==> config.mk <==
export PLATFORM = asap7
export DESIGN_NAME = overcurrent_guard
export DESIGN_NICKNAME = d
export VERILOG_FILES = /design/src/rtl/oc_guard_pkg.sv /design/src/rtl/oc_timer.sv /design/src/rtl/overcurrent_guard.sv
export SDC_FILE = /design/constraint.sdc
export NUM_CORES = 1
export LEC_CHECK = 0
export BUFFER_PORTS_ARGS = -buffer_cell BUFx2_ASAP7_75t_R
export CAP_MARGIN = 20
export CORE_MARGIN = 0.75
export CORE_UTILIZATION = 45
export CORNER = BC
export CTS_CLUSTER_DIAMETER = 25
export CTS_CLUSTER_SIZE = 25
export DETAILED_ROUTE_END_ITERATION = 8
export GPL_TIMING_DRIVEN = 1
export PLACE_DENSITY = 0.74
export SKIP_CTS_REPAIR_TIMING = 1
export SLEW_MARGIN = 20
export SYNTH_ARGS = -nofsm -noshare
export SYNTH_HDL_FRONTEND = slang
export SYNTH_SLANG_ARGS = --single-unit
export TNS_END_PERCENT = 1
==> constraint.sdc <==
# times in ps, capacitances in fF
create_clock -name clk -period 540 [get_ports clk]
set_clock_uncertainty 15 [all_clocks]
set_input_delay 81 -clock clk [delete_from_list [all_inputs] [get_ports clk]]
set_output_delay 81 -clock clk [all_outputs]
set_load 3 [all_outputs]
==> src/rtl/oc_guard_pkg.sv <==
// Shared definitions for the overcurrent guard: FSM state encoding and retry counter width.
package oc_guard_pkg;

   localparam int RETRY_W = 4;

   typedef enum logic [2:0] {
      ST_IDLE    = 3'd0,
      ST_BLANK   = 3'd1,
      ST_RUN     = 3'd2,
      ST_TRIP    = 3'd3,
      ST_LOCKOUT = 3'd4
   } state_t;

   function automatic int max_int(input int a, input int b);
      return (a > b) ? a : b;
   endfunction

endpackage

==> src/rtl/oc_timer.sv <==
// Loadable down-counter shared by the inrush blanking window and the trip holdoff.
module oc_timer #(
   parameter int W = 4
) (
   input  logic         clk,
   input  logic         rst_n,
   input  logic         load,
   input  logic [W-1:0] load_val,
   output logic         expire
);

   logic [W-1:0] count;

   // Parks at zero when idle so a stale value can never produce a spurious expiry.
   always_ff @(posedge clk or negedge rst_n) begin
      if (!rst_n) begin
         count <= '0;
      end else if (load) begin
         count <= load_val;
      end else if (count != '0) begin
         count <= count - W'(1);
      end
   end

   // Expiry on the count of one makes a state loaded with N last exactly N cycles.
   assign expire = (count == W'(1));

endmodule

==> src/rtl/overcurrent_guard.sv <==
// Drive-enable fault manager: blanks inrush, retries after a holdoff, locks out after repeated trips.
module overcurrent_guard
   import oc_guard_pkg::*;
#(
   parameter int HOLDOFF_CYCLES = 50000,
   parameter int BLANK_CYCLES   = 500,
   parameter int MAX_RETRY      = 3
) (
   input  logic               clk,
   input  logic               rst_n,
   input  logic               oc_flt,
   input  logic               drive_req,
   input  logic               clr_fault,
   output logic               drive_en,
   output logic               trip_pulse,
   output logic               fault_latched,
   output logic [RETRY_W-1:0] retry_cnt
);

   localparam int TIMER_W = $clog2(max_int(HOLDOFF_CYCLES, BLANK_CYCLES) + 1);
   localparam logic [TIMER_W-1:0] HOLDOFF_VAL = TIMER_W'(HOLDOFF_CYCLES);
   localparam logic [TIMER_W-1:0] BLANK_VAL   = TIMER_W'(BLANK_CYCLES);
   localparam logic [RETRY_W-1:0] RETRY_MAX   = RETRY_W'(MAX_RETRY);

   state_t               state;
   state_t               state_nxt;
   logic                 timer_load;
   logic [TIMER_W-1:0]   timer_val;
   logic                 timer_expire;
   logic                 trip_nxt;
   logic [RETRY_W-1:0]   retry_nxt;
   logic [RETRY_W-1:0]   retry_inc;
   logic                 drive_en_nxt;
   logic                 fault_nxt;

   oc_timer #(
      .W(TIMER_W)
   ) u_timer (
      .clk      (clk),
      .rst_n    (rst_n),
      .load     (timer_load),
      .load_val (timer_val),
      .expire   (timer_expire)
   );

   always_ff @(posedge clk or negedge rst_n) begin
      if (!rst_n) begin
         state         <= ST_IDLE;
         drive_en      <= 1'b0;
         trip_pulse    <= 1'b0;
         fault_latched <= 1'b0;
         retry_cnt     <= '0;
      end else begin
         state         <= state_nxt;
         drive_en      <= drive_en_nxt;
         trip_pulse    <= trip_nxt;
         fault_latched <= fault_nxt;
         retry_cnt     <= retry_nxt;
      end
   end

   // In RUN an overcurrent wins over a dropped request so every trip is counted.
   always_comb begin
      state_nxt  = state;
      timer_load = 1'b0;
      timer_val  = BLANK_VAL;
      trip_nxt   = 1'b0;
      retry_nxt  = retry_cnt;
      retry_inc  = (retry_cnt < RETRY_MAX) ? retry_cnt + RETRY_W'(1) : RETRY_MAX;
      case (state)
         ST_IDLE: begin
            if (clr_fault) begin
               retry_nxt = '0;
            end
            if (drive_req) begin
               state_nxt  = ST_BLANK;
               timer_load = 1'b1;
               timer_val  = BLANK_VAL;
            end
         end
         ST_BLANK: begin
            if (!drive_req) begin
               state_nxt = ST_IDLE;
               retry_nxt = '0;
            end else if (timer_expire) begin
               state_nxt = ST_RUN;
            end
         end
         ST_RUN: begin
            if (oc_flt) begin
               trip_nxt  = 1'b1;
               retry_nxt = retry_inc;
               if (retry_inc == RETRY_MAX) begin
                  state_nxt = ST_LOCKOUT;
               end else begin
                  state_nxt  = ST_TRIP;
                  timer_load = 1'b1;
                  timer_val  = HOLDOFF_VAL;
               end
            end else if (!drive_req) begin
               state_nxt = ST_IDLE;
               retry_nxt = '0;
            end
         end
         ST_TRIP: begin
            // A fault still present at the end of holdoff re-arms it rather than retrying.
            if (timer_expire) begin
               if (oc_flt) begin
                  timer_load = 1'b1;
                  timer_val  = HOLDOFF_VAL;
               end else if (drive_req) begin
                  state_nxt  = ST_BLANK;
                  timer_load = 1'b1;
                  timer_val  = BLANK_VAL;
               end else begin
                  state_nxt = ST_IDLE;
               end
            end
         end
         ST_LOCKOUT: begin
            if (clr_fault) begin
               state_nxt = ST_IDLE;
               retry_nxt = '0;
            end
         end
         default: begin
            state_nxt = ST_IDLE;
         end
      endcase
   end

   always_comb begin
      drive_en_nxt = (state_nxt == ST_BLANK) || (state_nxt == ST_RUN);
      fault_nxt    = (state_nxt == ST_LOCKOUT);
   end

endmodule

# Yosys cells after proc, flatten, opt, wreduce, memory -nomap -nowiden
# Index checks and enable logic that the tools add are counted.
classes:
  add_sub_neg: 2
  n_mul: 0
  div: 0
  magnitude_cmp: 1
  eq_ne: 10
  shift: 0
  muxes: 31
  bitwise_logic: 0
  reduce_logical: 7
ops:
  columns: ["op", "count"]
  rows:
  - ["two-way mux 16 bit", 6]
  - ["one-hot mux 16 bit (2 select lines)", 1]
  - ["two-way mux 3 bit", 9]
  - ["equality test 16 x 1 -> 1 bit (second input constant)", 1]
  - ["two-way mux 4 bit", 4]
  - ["nonzero test 16 bit", 1]
  - ["subtractor 16 x 1 -> 16 bit (second input constant)", 1]
  - ["one-hot mux 3 bit (5 select lines)", 1]
  - ["one-hot mux 4 bit (3 select lines)", 1]
  - ["equality test 3 x 2 -> 1 bit (second input constant)", 3]
  - ["two-way mux 1 bit", 8]
  - ["equality test 3 x 1 -> 1 bit (second input constant)", 2]
  - ["equality test 3 bit (second input constant)", 2]
  - ["adder 4 x 1 -> 4 bit (second input constant)", 1]
  - ["equality test 4 x 2 -> 1 bit (second input constant)", 1]
  - ["less-than comparator 4 x 2 -> 1 bit (second input constant)", 1]
  - ["zero test 3 bit", 1]
  - ["one-hot mux 1 bit (3 select lines)", 1]
  - ["nonzero test 3 bit", 1]
  - ["inequality test 2 x 1 -> 1 bit (second input constant)", 1]
  - ["AND reduction 2 bit", 1]
  - ["nonzero test 2 bit", 1]
  - ["OR reduction 2 bit", 1]
  - ["logical OR 1 bit", 1]
word_totals:
  reg_bits: 26
  latch_bits: 0
  ramBits: 0
  rom_bits: 0
  in_bits: 5
  output_inout_bits: 7
  wordCells: 57
  memories: 0

# Depth between registers and ports, before layout
# Gate-level depths: netlist (run 1).
depth:
  word_depth: 8
  mapped_depth: 6
  ltp_nobuf: 5

# By module
# Synthesis (run 1) repeated with hierarchy kept, for this count alone.
hier_totals:
  cells_unflattened: 156
  area_unflattened_um2: 22.322
modules_own_cells:
  columns: ["module", "n_inst", "cells_each", "area_per_inst_um2", "seq_area_each_um2"]
  rows:
  - ["oc_timer", 1, 96, 14.580, 6.065]
  - ["overcurrent_guard", 1, 60, 7.742, 3.412]

# Worst setup path before layout (run 1)
# No wires, ideal clock.
synth_path:
  path_kind: "in2reg"
  from: "input oc_flt"
  to: "register u_timer.count[14]"
  setup_time_ps: 14.7
  arrival_ps: 200.4
  required_ps: 510.3
  slack_ps: 309.9
  cell_stages: 5
  path_buffers: 1
  cell_sequence: "BUFx3 AND5x1 NOR2x2 NAND2x2 OA22x2"
synth_via:
  elab_chain_cells: 4
  word_cells_on_any_way: 10
  classes_between: "9 x mux; 1 x reduce/logical"
synth_rtl:
  columns: ["item", "line_no", "rtl"]
  rows:
  - ["start, declared", "overcurrent_guard.sv:11", "input logic oc_flt,"]
  - ["two-way mux 1 bit / two-way mux 16 bit (equally long branches)", "overcurrent_guard.sv:108", "if (oc_flt) begin"]
  - ["two-way mux 1 bit / two-way mux 16 bit (equally long branches)", "overcurrent_guard.sv:107", "if (timer_expire) begin"]
  - ["one-hot mux 1 bit (3 select lines) / one-hot mux 16 bit (2 select lines) (equally long branches)", "overcurrent_guard.sv:70", "case (state)"]
  - ["two-way mux 16 bit / nonzero test 2 bit (equally long branches)", null, null]
  - ["end signal, assigned", "oc_timer.sv:19", "count <= load_val;"]
  - ["end signal, assigned", "oc_timer.sv:21", "count <= count - W'(1);"]
  - ["end, declared", "oc_timer.sv:12", "logic [W-1:0] count;"]
# Parallel ways exist; a longest one is shown, timed or not.
# A chain may end at the register's enable or synchronous reset.

# Worst setup path after layout (run 1)
layout_path:
  from: "register u_timer.count[12]"
  to: "register u_timer.count[9]"
layout_via:
  elab_chain_cells: 4
  word_cells_on_any_way: 8
  classes_between: "1 x eq/ne; 5 x mux; 2 x reduce/logical"
layout_rtl:
  columns: ["item", "line_no", "rtl"]
  rows:
  - ["equality test 16 x 1 -> 1 bit", "oc_timer.sv:26", "assign expire = (count == W'(1));"]
  - ["two-way mux 1 bit / two-way mux 16 bit (equally long branches)", "overcurrent_guard.sv:107", null]
  - ["one-hot mux 1 bit (3 select lines) / one-hot mux 16 bit (2 select lines) (equally long branches)", "overcurrent_guard.sv:70", null]
  - ["two-way mux 16 bit / nonzero test 2 bit (equally long branches)", null, null]
# Parallel ways exist; a longest one is shown, timed or not.

==> metrics.md, run 1 <==
| Metric | Value |
|---|---|
| TritonCTS Buffers | 3 |
| Pin count of the biggest net entering global routing | 26 |
| Crit. End Element | register |
| Net Sw Frac | 0.3816 |
| Net count, final | roughly 200 |
| Post-synth top cells | DFFASRHQNx1, INVx1, AND3x1, AND4x1, AND2x2 |
| Worst VDD drop | 0.001774 V |
| Share of layout cells above drive strength 1 | 0.2737 |
| Internal power | around 0.094 mW |
| Worst EP required | 551 ps |
| Drt total wl | roughly 380 um |
| Chip Width | around 8.5 um |
| Starting density of the core | 0.4692 |
| Share of power burned in registers | 0.469 |
| Tightest Pin Transition | 78.22 ps |
| Via-to-Cell Ratio | 6.567 |
| DRC Markers | 0 |
| CP max FO | 9 |
| Clock share of power | 0.205 |
| Pre-antenna DRT Iters | 3 |
| Sequential share of the synthesized area | 0.4262 |
| Synth Warn # | 1 |
| Leak Pwr | between 10 and 15 nW |
| Critical path class | reg2reg |
| FFs w/ async S/R, synth | 1.000 |
| First-pass GRT wire length | 633 um |
| R2r startpoint | u_timer.count[12]$_DFFE_PN0P_ |
| Crit-path cells | AND4x1 -> NAND2x1 -> OR5x2 -> NAND2x2 -> OA22x2 |
| Row count | 25 |
| Mean Syn Cell Area | approximately 0.14 um2 |
| DR vias | 1576 |
| Comb power frac | 0.326 |
| Post-layout min period | ~240 ps |
| Switch Pwr | just under 0.06 mW |
| Filler cells | 233 |
| Dominant synthesized flop cell | DFFASRHQNx1 |
| Die Y | between 8 and 9 um |
| Hpwl dp | 294.9 um |
| Clock Latency Late Sink | between 30 and 40 ps |
| Post-Syn Area | 22.24 um2 |
| PwrDens | 5996 mW/mm2 |
| Hold Path Class | reg2reg |
| Final setup violation count | 0 |
| N_diodes | 0 |
| RSZ-0062 raised after global routing | false |
| Clock tree root buffer cell | BUFx2 |
| Initial DRC Count | 39 |
| Gr ovfl total | 0 |
| Crit-path leading delay family | simple AND/OR/NAND/NOR gates |
| Hold slack | 26.21 ps |
| WP data arrival | roughly 250 ps |
| Final hold violation count | 0 |
| Final setup margin | 303.7 ps |
| Setup TNS | 0 ps |
| Ranking of synthesized cells by area | DFFASRHQNx1, AND4x1, AND3x1 |
| CTS tree | done |
| Final Core Density | 0.5372 |
| Reg clk slew, reported paths | between 30 and 40 ps |
| Area leader, netlist | DFFASRHQNx1 |
| Synth Register Bits | 25 |
| Fmax | 4233 MHz |
| Max_slew headroom | 0.7556 |
| Post-synth top area share | 0.4262 |
| Vias in the first global route | 1416 |
| Number of max-cap violations | 0 |
| Die Area | 72.74 um2 |
| Critical Path Max Stage Delay | 59 ps |
| Core box area | between 40 and 50 um2 |
| Library cells used by synthesis | 35 |
| P&R area growth vs syn | 14.49% |
| GP Congestion | 0.5250 |
| Number of buffer and inverter stages on the critical path | 0 |
| Post-Syn Instances | 156 |
| Total clock sinks | 25 |
| Most frequent cell after synthesis | DFFASRHQNx1 |
| Pre-CTS setup slack | 292.9 ps |
| IO Port Bufs | 11 |
| Worst hold path startpoint | retry_cnt[1]$_DFFE_PN0P_ |
| Crit start category | register |
| Worst Setup SP | u_timer.count[12]$_DFFE_PN0P_ |
| Clock tree buffer depth | 2 |
| Final Slew Violations | 0 |
| Status | completed |
| I/O pins | 12 |
| H-Tree Depth | 1 |
| Drt wl/cell | 1.588 um |
| Final Cycle Share | 0.4375 |
| ANT nets after route | 0 |
| CP max stage cell | DFFASRHQNx1 |
| Gr usage total | 0.07039 |
-- final timing paths --
path                       slack [ps]  depth (start not counted)                       endpoint
max reg2reg                       304                          5   u_timer.count[9]$_DFFE_PN0P_
min                                26                          1       retry_cnt[1]$_DFFE_PN0P_
max in group asynchronous         456                          1   u_timer.count[7]$_DFFE_PN0P_
min in group asynchronous          34                          1  u_timer.count[11]$_DFFE_PN0P_
max                               304                          5   u_timer.count[9]$_DFFE_PN0P_
min reg2reg                        26                          1       retry_cnt[1]$_DFFE_PN0P_
-- layout make-up --
| class | instances | area (um2) | area share |
|---|---|---|---|
| Multi-Input combinational cell | 104 | 11.37 | 0.4467 |
| Sequential cell | 25 | 9.477 | 0.3723 |
| Clock inverter | 1 | 0.08748 | 0.003436 |
| Timing Repair Buffer | 11 | 0.8019 | 0.03150 |
| Inverter | 21 | 0.9477 | 0.03723 |
| Tap cell | 50 | 1.458 | 0.05727 |
| Tie cell | 25 | 1.094 | 0.04296 |
| Clock buffer | 3 | 0.2187 | 0.008591 |
-- per-stage QoR --
step           instances  power, mW  area (um2)
2_1_floorplan        180     0.1166       23.28
3_3_place_gp         236     0.1223       25.15
3_5_place_dp         236     0.1228       25.15
4_1_cts              240     0.1538       25.46
5_1_grt              240     0.1591       25.46
6_report             240     0.1526       25.46
-- registers in the layout, indices dropped and copies added (netlist names) --
signal         count
u_timer.count     16
retry_cnt          4
state              2
drive_en           1
fault_latched      1
trip_pulse         1
-- worst register-to-register path, stage delays in order, from the launching register on --
cell	delay [ps]
DFFASRHQNx1	59
AND4x1	36
NAND2x1	17
OR5x2	49
NAND2x2	24
OA22x2	23
-- cells in the final DEF (no fill, tap or decap), types with 6 or more instances in the layout --
cell type / count
OA21x2: 6
DFFASRHQNx1: 25
AND2x2: 9
TIEHIx1: 25
NAND2x1: 7
AND4x1: 11
INVx1: 20
NOR2x1: 7
BUFx2: 14
AND3x1: 11
AO21x1: 6
-- layer usage --
layer / track usage / vias up / wire (um)
M7: 0 / - / 0
M6: 0 / 0 / 0
M5: 0.01616 / 0 / 13
M4: 0.02072 / 14 / 32
M3: 0.1467 / 86 / 192
M2: 0.1571 / 882 / 142
M1: - / 594 / -
-- power groups by stage --
stage          Combinational [mW]  Sequential, mW  Clock [mW]
4_1_cts                    0.0497          0.0716      0.0324
6_report                   0.0498          0.0716      0.0312
2_1_floorplan              0.0460          0.0707           0
5_1_grt                    0.0525          0.0726      0.0340
3_5_place_dp               0.0495          0.0733           0
3_3_place_gp               0.0493          0.0731           0
-- cells by family (layout without fill, tap and decap cells) --
logic type                Yosys count  after routing  synth area share
AOI/OAI and AO/OA                  33             33            0.1711
other                               1             25          0.001967
and+or+nand+nor                    64             64            0.2892
xor gates and xnor gates            7              7           0.05115
buffers and inverters              26             36           0.06033
DFF                                25             25            0.4262
Power figures use the tool's default switching activity.
==> run 2, diff against run 1 <==
clock period = 230 ps   (was 540 ps; I/O delays follow)
==> metrics.md, run 2 (synthesized netlist as in run 1, its figures left out) <==
| Metric | Value |
|---|---|
| H-Tree Depth | 1 (unchanged) |
| Pre-antenna DRT Iters | 4 (+1) |
| Drt wl/cell | 1.640 um (+3.3%) |
| Hpwl dp | 318 um (+7.8%) |
| ANT nets after route | 0 (unchanged) |
| First-pass GRT wire length | 685 um (+8.2%) |
| Worst EP required | 239 ps (-311 ps) |
| Worst VDD drop | 0.002779 V (+57%) |
| IO Port Bufs | 11 (unchanged) |
| Critical path class | reg2reg |
| Gr usage total | 0.07641 (+0.006022) |
| Area of the multi-input gates | 11.39 um2 (+0.13%) |
| Via-to-Cell Ratio | 6.826 (+4.0%) |
| WP data arrival | 233 ps (-14 ps) |
| Fmax | 4465 MHz (+5.5%) |
| Detail Route M3 WL | 214 um (+11%) |
| Setup TNS | 0 ps (unchanged) |
| P&R area growth vs syn | 19.41% |
| Final Cycle Share | 0.9737 (+0.5362) |
| Max reg flops | 16 (unchanged) |
| Crit start category | register |
| Hold slack | 1.061 ps (-25.15 ps) |
| End of the worst register-to-register path | u_timer.count[9]$_DFFE_PN0P_ |
| Vias in the first global route | 1467 (+3.6%) |
| Reg clk slew, reported paths | 31 ps (-2 ps) |
| Clock Latency Late Sink | 37 ps (about the same) |
| Final setup violation count | 0 (unchanged) |
| PwrDens | 13970 mW/mm2 (+130%) |
| Initial DRC Count | 39 (unchanged) |
| Chip Width | 8.529 um (unchanged) |
| Status | completed |
| Leak Pwr | 13.70 nW (+10%) |
| Max_slew headroom | 0.7486 (-0.006925) |
| Largest reg by FF count | u_timer.count |
| Row count | 25 (unchanged) |
| CTS tree | done |
| Final Slew Violations | 0 (unchanged) |
| Pin count of the biggest net entering global routing | 26 (unchanged) |
| Most frequent cells in the layout | DFFASRHQNx1, TIEHIx1, INVx1, BUFx2, AND3x1 |
| N_diodes | 0 (unchanged) |
| CP max FO | 9 (unchanged) |
| Number of max-cap violations | 0 (unchanged) |
| Gr ovfl total | 0 (unchanged) |
| R2r startpoint | retry_cnt[2]$_DFFE_PN0P_ |
| RSZ-0062 raised after global routing | false |
| Tightest Pin Transition | 80.43 ps (+2.216 ps) |
| Clock tree root buffer cell | BUFx2 |
| Wl on M2 | 146 um (+2.8%) |
| Routed wl M4 | 44 um (+38%) |
| Biggest regs | u_timer.count (16), retry_cnt (4), state (2) |
| Final hold violation count | 0 (unchanged) |
| Post-layout min period | 224.0 ps (-12.29 ps) |
| Drt total wl | 415 um (+8.9%) |
| Net count, final | 209 (+6.6%) |
| R2R cell count | 5 (unchanged) |
| Inst Count DP | 246 (+4.2%) |
| Clock tree buffer depth | 2 (unchanged) |
| Filler cells | 244 (+4.7%) |
| GP Congestion | 0.5521 (+5.2%) |
| Crit. End Element | register |
| I/O pins | 12 (unchanged) |
| Non-Filler Instances | 253 (+5.4%) |
| DR vias | 1727 (+9.6%) |
| Die Y | 8.529 um (unchanged) |
| Register area | 9.477 um2 (unchanged) |
| Total clock sinks | 25 (unchanged) |
| Reg-to-reg slack, setup | 6 ps (-298 ps) |
| TritonCTS Buffers | 3 (unchanged) |
| Die Area | 72.74 um2 (unchanged) |
| DRC Markers | 0 (unchanged) |
| Core box area | 47.39 um2 (unchanged) |
| Share of layout cells above drive strength 1 | 0.3251 (+0.05144) |
| Hold Path Class | in2async |
| Starting density of the core | 0.4692 (unchanged) |
run 2: area by class of cell:
class | instances | share of cell area
Clock buffer | 4 | 0.01098
Tie cell | 25 | 0.04119
Tap cell | 50 | 0.05491
Timing Repair Buffer | 24 | 0.07139
Multi-Input combinational cell | 104 | 0.4289
Sequential cell | 25 | 0.3569
Inverter | 21 | 0.03569
run 2: layer usage:
layer	vias up	part of all wire	GRT usage
M7	-	0	0
M1	619	-	-
M4	16	0.11	0.01421
M6	0	0	0
M2	947	0.35	0.1803
M5	0	0.024	0.02362
M3	145	0.52	0.1531
run 2: worst max path at each step:
stage          slack, ps                             to                           from
3_5_place_dp           8   u_timer.count[3]$_DFFE_PN0P_   u_timer.count[4]$_DFFE_PN0P_
4_1_cts                2   u_timer.count[3]$_DFFE_PN0P_   u_timer.count[4]$_DFFE_PN0P_
5_1_grt              0.1   u_timer.count[9]$_DFFE_PN0P_       retry_cnt[1]$_DFFE_PN0P_
3_3_place_gp          13   u_timer.count[3]$_DFFE_PN0P_   u_timer.count[4]$_DFFE_PN0P_
2_1_floorplan         17  u_timer.count[14]$_DFFE_PN0P_  u_timer.count[12]$_DFFE_PN0P_
6_report               6   u_timer.count[9]$_DFFE_PN0P_       retry_cnt[2]$_DFFE_PN0P_
run 2: worst max-delay path, cell delays in order, from the launching register on:
cell         delay, ps
DFFASRHQNx1         52
AND3x1              29
AND5x1              44
NOR2x2              23
NAND2x2             24
OA22x2              23
run 2: stage by stage:
| stage | setup WS, ps | utilization | cell area (um2) | power (mW) |
|---|---|---|---|---|
| floorplan | 17.44 | - | 23.28 | 0.2738 |
| global placement | 12.52 | 0.5492 | 26.03 | 0.2978 |
| detailed placement | 7.889 | 0.5492 | 26.03 | 0.3004 |
| CTS | 2.157 | 0.5554 | 26.32 | 0.3697 |
| global route | 0.1443 | 0.5603 | 26.55 | 0.3848 |
| finish | 6.040 | 0.5603 | 26.55 | 0.3710 |
run 2: report_power, final:
part / internal (mW) / switching (mW)
Clock: 0.0234 / 0.0480
Combinational: 0.0700 / 0.0667
Sequential: 0.139 / 0.0239
==> run 3, diff against run 2 <==
==> constraint.sdc (replaced) <==
# times in ps, capacitances in fF
create_clock -name clk -period 230 [get_ports clk]
set_clock_uncertainty 15 [all_clocks]
set_input_delay 11.5 -clock clk [delete_from_list [all_inputs] [get_ports clk]]
set_output_delay 11.5 -clock clk [all_outputs]
set_load 3 [all_outputs]
==> metrics.md, run 3 (synthesized netlist as in run 1, its figures left out) <==
| Metric | Value |
|---|---|
| First-pass GRT wire length | 685 um (unchanged) |
| R2R cell count | 5 (unchanged) |
| Gr ovfl total | 0 (unchanged) |
| CP max stage cell | DFFASRHQNx1 |
| I/O pins | 12 (unchanged) |
| Drt wl/cell | 1.623 um (-1.1%) |
| Core box area | 47.39 um2 (unchanged) |
| Drt total wl | 422 um (+1.7%) |
| N_diodes | 0 (unchanged) |
| CP max FO | 9 (unchanged) |
| Starting density of the core | 0.4692 (unchanged) |
| Die Area | 72.74 um2 (unchanged) |
| Chip Width | 8.529 um (unchanged) |
| Die Y | 8.529 um (unchanged) |
| PwrDens | 13760 mW/mm2 (-1.5%) |
| Final hold violation count | 1 (+1) |
| Row count | 25 (unchanged) |
| Total clock sinks | 25 (unchanged) |
| Vias in the first global route | 1467 (unchanged) |
| Biggest regs | u_timer.count (16), retry_cnt (4), state (2) |
| Initial DRC Count | 30 (-23%) |
| Gr usage total | 0.07641 (unchanged) |
| GRT M2 Usage | 0.1803 (unchanged) |
| TritonCTS Buffers | 3 (unchanged) |
| Final Core Density | 0.5711 (+0.01077) |
| Hpwl dp | 318 um (unchanged) |
| Register area | 9.477 um2 (unchanged) |
| GP Congestion | 0.5521 (unchanged) |
| ANT nets after route | 0 (unchanged) |
| CTS tree | done |
| Tightest Pin Transition | 84.33 ps (+3.896 ps) |
| Hold slack | -0.9808 ps (-2.041 ps) |
| Fmax | 4453 MHz (-0.27%) |
| Critical path class | reg2reg |
| Non-Filler Instances | 260 (+2.8%) |
| Post-layout min period | 224.6 ps (+0.6039 ps) |
| Most frequent cells in the layout | BUFx2, DFFASRHQNx1, TIEHIx1, INVx1, AND3x1 |
| Crit start category | register |
| Final Cycle Share | 0.9764 (+0.002626) |
| Detail Route M3 WL | 215 um (+0.47%) |
| Clock Latency Late Sink | 37 ps (about the same) |
| P&R area growth vs syn | 21.70% |
| Number of max-cap violations | 0 (unchanged) |
| Via-to-Cell Ratio | 6.762 (-0.95%) |
| Routed wl M4 | 47 um (+6.8%) |
| IO Port Bufs | 11 (unchanged) |
| RSZ-0062 raised after global routing | false |
| Pin count of the biggest net entering global routing | 26 (unchanged) |
| WP data arrival | 234 ps (about the same) |
| H-Tree Depth | 1 (unchanged) |
| Worst EP required | 239 ps (about the same) |
| Inst Count DP | 246 (unchanged) |
| Leak Pwr | 14.09 nW (+2.9%) |
| Final Slew Violations | 0 (unchanged) |
| M4 Usage GRT | 0.01421 (unchanged) |
| Setup TNS | 0 ps (unchanged) |
| GR peak layer | M2 |
| Max_slew headroom | 0.7365 (-0.01217) |
| Reg clk slew, reported paths | 30 ps (about the same) |
| Net count, final | 216 (+3.3%) |
| Final setup violation count | 0 (unchanged) |
| Final setup margin | 5.436 ps (-0.6039 ps) |
| Status | finished with violations |
| Filler cells | 243 (-0.41%) |
| Wl on M2 | 146 um (unchanged) |
| Area of the multi-input gates | 11.39 um2 (unchanged) |
| Crit-path cells | AND3x1 -> AND5x1 -> NOR2x2 -> NAND2x2 -> OA22x2 |
| Hold Path Class | in2async |
| Share of layout cells above drive strength 1 | 0.3476 (+0.02250) |
| Pre-antenna DRT Iters | 3 (-1) |
| Pre-CTS setup slack | 7.889 ps (unchanged) |
| Clock tree buffer depth | 2 (unchanged) |
| Max reg flops | 16 (unchanged) |
| DRC Markers | 0 (unchanged) |
| GR Layer Usage M3 | 0.1531 (unchanged) |
| DR vias | 1758 (+1.8%) |
| Violations in the final reports | negative hold slack |
| Critical Path Max Stage Delay | 52 ps (about the same) |
| Worst VDD drop | 0.002777 V (-0.10%) |
| Clock tree root buffer cell | BUFx2 |
| Crit. End Element | register |
| Largest reg by FF count | u_timer.count |
==> run 3: cell count changes in the layout (fill, tap and decap cells not counted), sizes merged <==
cell  previous run  this run
BUF             28        35
==> run 3: stage by stage <==
step                      area, um2  power, mW
after global placement        26.03     0.2978
after CTS                     26.32     0.3697
after global routing          27.06     0.3868
final                         27.06     0.3724
after floorplan               23.28     0.2738
after detailed placement      26.03     0.3004
==> run 3: worst max-delay path, delay by kind of cell, from the launching register on <==
kind             cells  cell delay [ps]
AND/OR/NAND/NOR      4              120
flip-flops           1               52
AO/OA/AOI/OAI        1               23
==> run 3: path summary, 6_finish.rpt <==
kind,startpoint,slack (ps),endpoint
worst max register to register,retry_cnt[2]$_DFFE_PN0P_,5,u_timer.count[9]$_DFFE_PN0P_
max in group asynchronous,rst_n,177,fault_latched$_DFF_PN0_
worst min-delay path,rst_n,-1,u_timer.count[3]$_DFFE_PN0P_
worst max-delay path,retry_cnt[2]$_DFFE_PN0P_,5,u_timer.count[9]$_DFFE_PN0P_
worst min register to register,retry_cnt[0]$_DFFE_PN0P_,26,retry_cnt[0]$_DFFE_PN0P_
min in group clk,clr_fault,3,retry_cnt[2]$_DFFE_PN0P_
==> run 3: where the power goes <==
part	internal (mW)	leakage (nW)	switching (mW)
Sequential	0.139	2.71	0.0238
Clock	0.0234	0.174	0.0475
Combinational	0.0714	11.2	0.0672
Total	0.234	14.1	0.139
==> run 3: layer usage <==
layer / share of wire / up-vias
M6: 0 / 0
M2: 0.35 / 965
M1: - / 633
M7: 0 / -
M5: 0.028 / 0
M4: 0.11 / 13
M3: 0.51 / 147
==> run 3: final cells by class <==
type | instances | share of cell area
inverters | 21 | 0.03502
repair buffers | 31 | 0.08890
well taps | 50 | 0.05388
flip-flops and latches | 25 | 0.3502
tie cells | 25 | 0.04041
multi-input cells | 104 | 0.4208
clock buffers | 4 | 0.01078
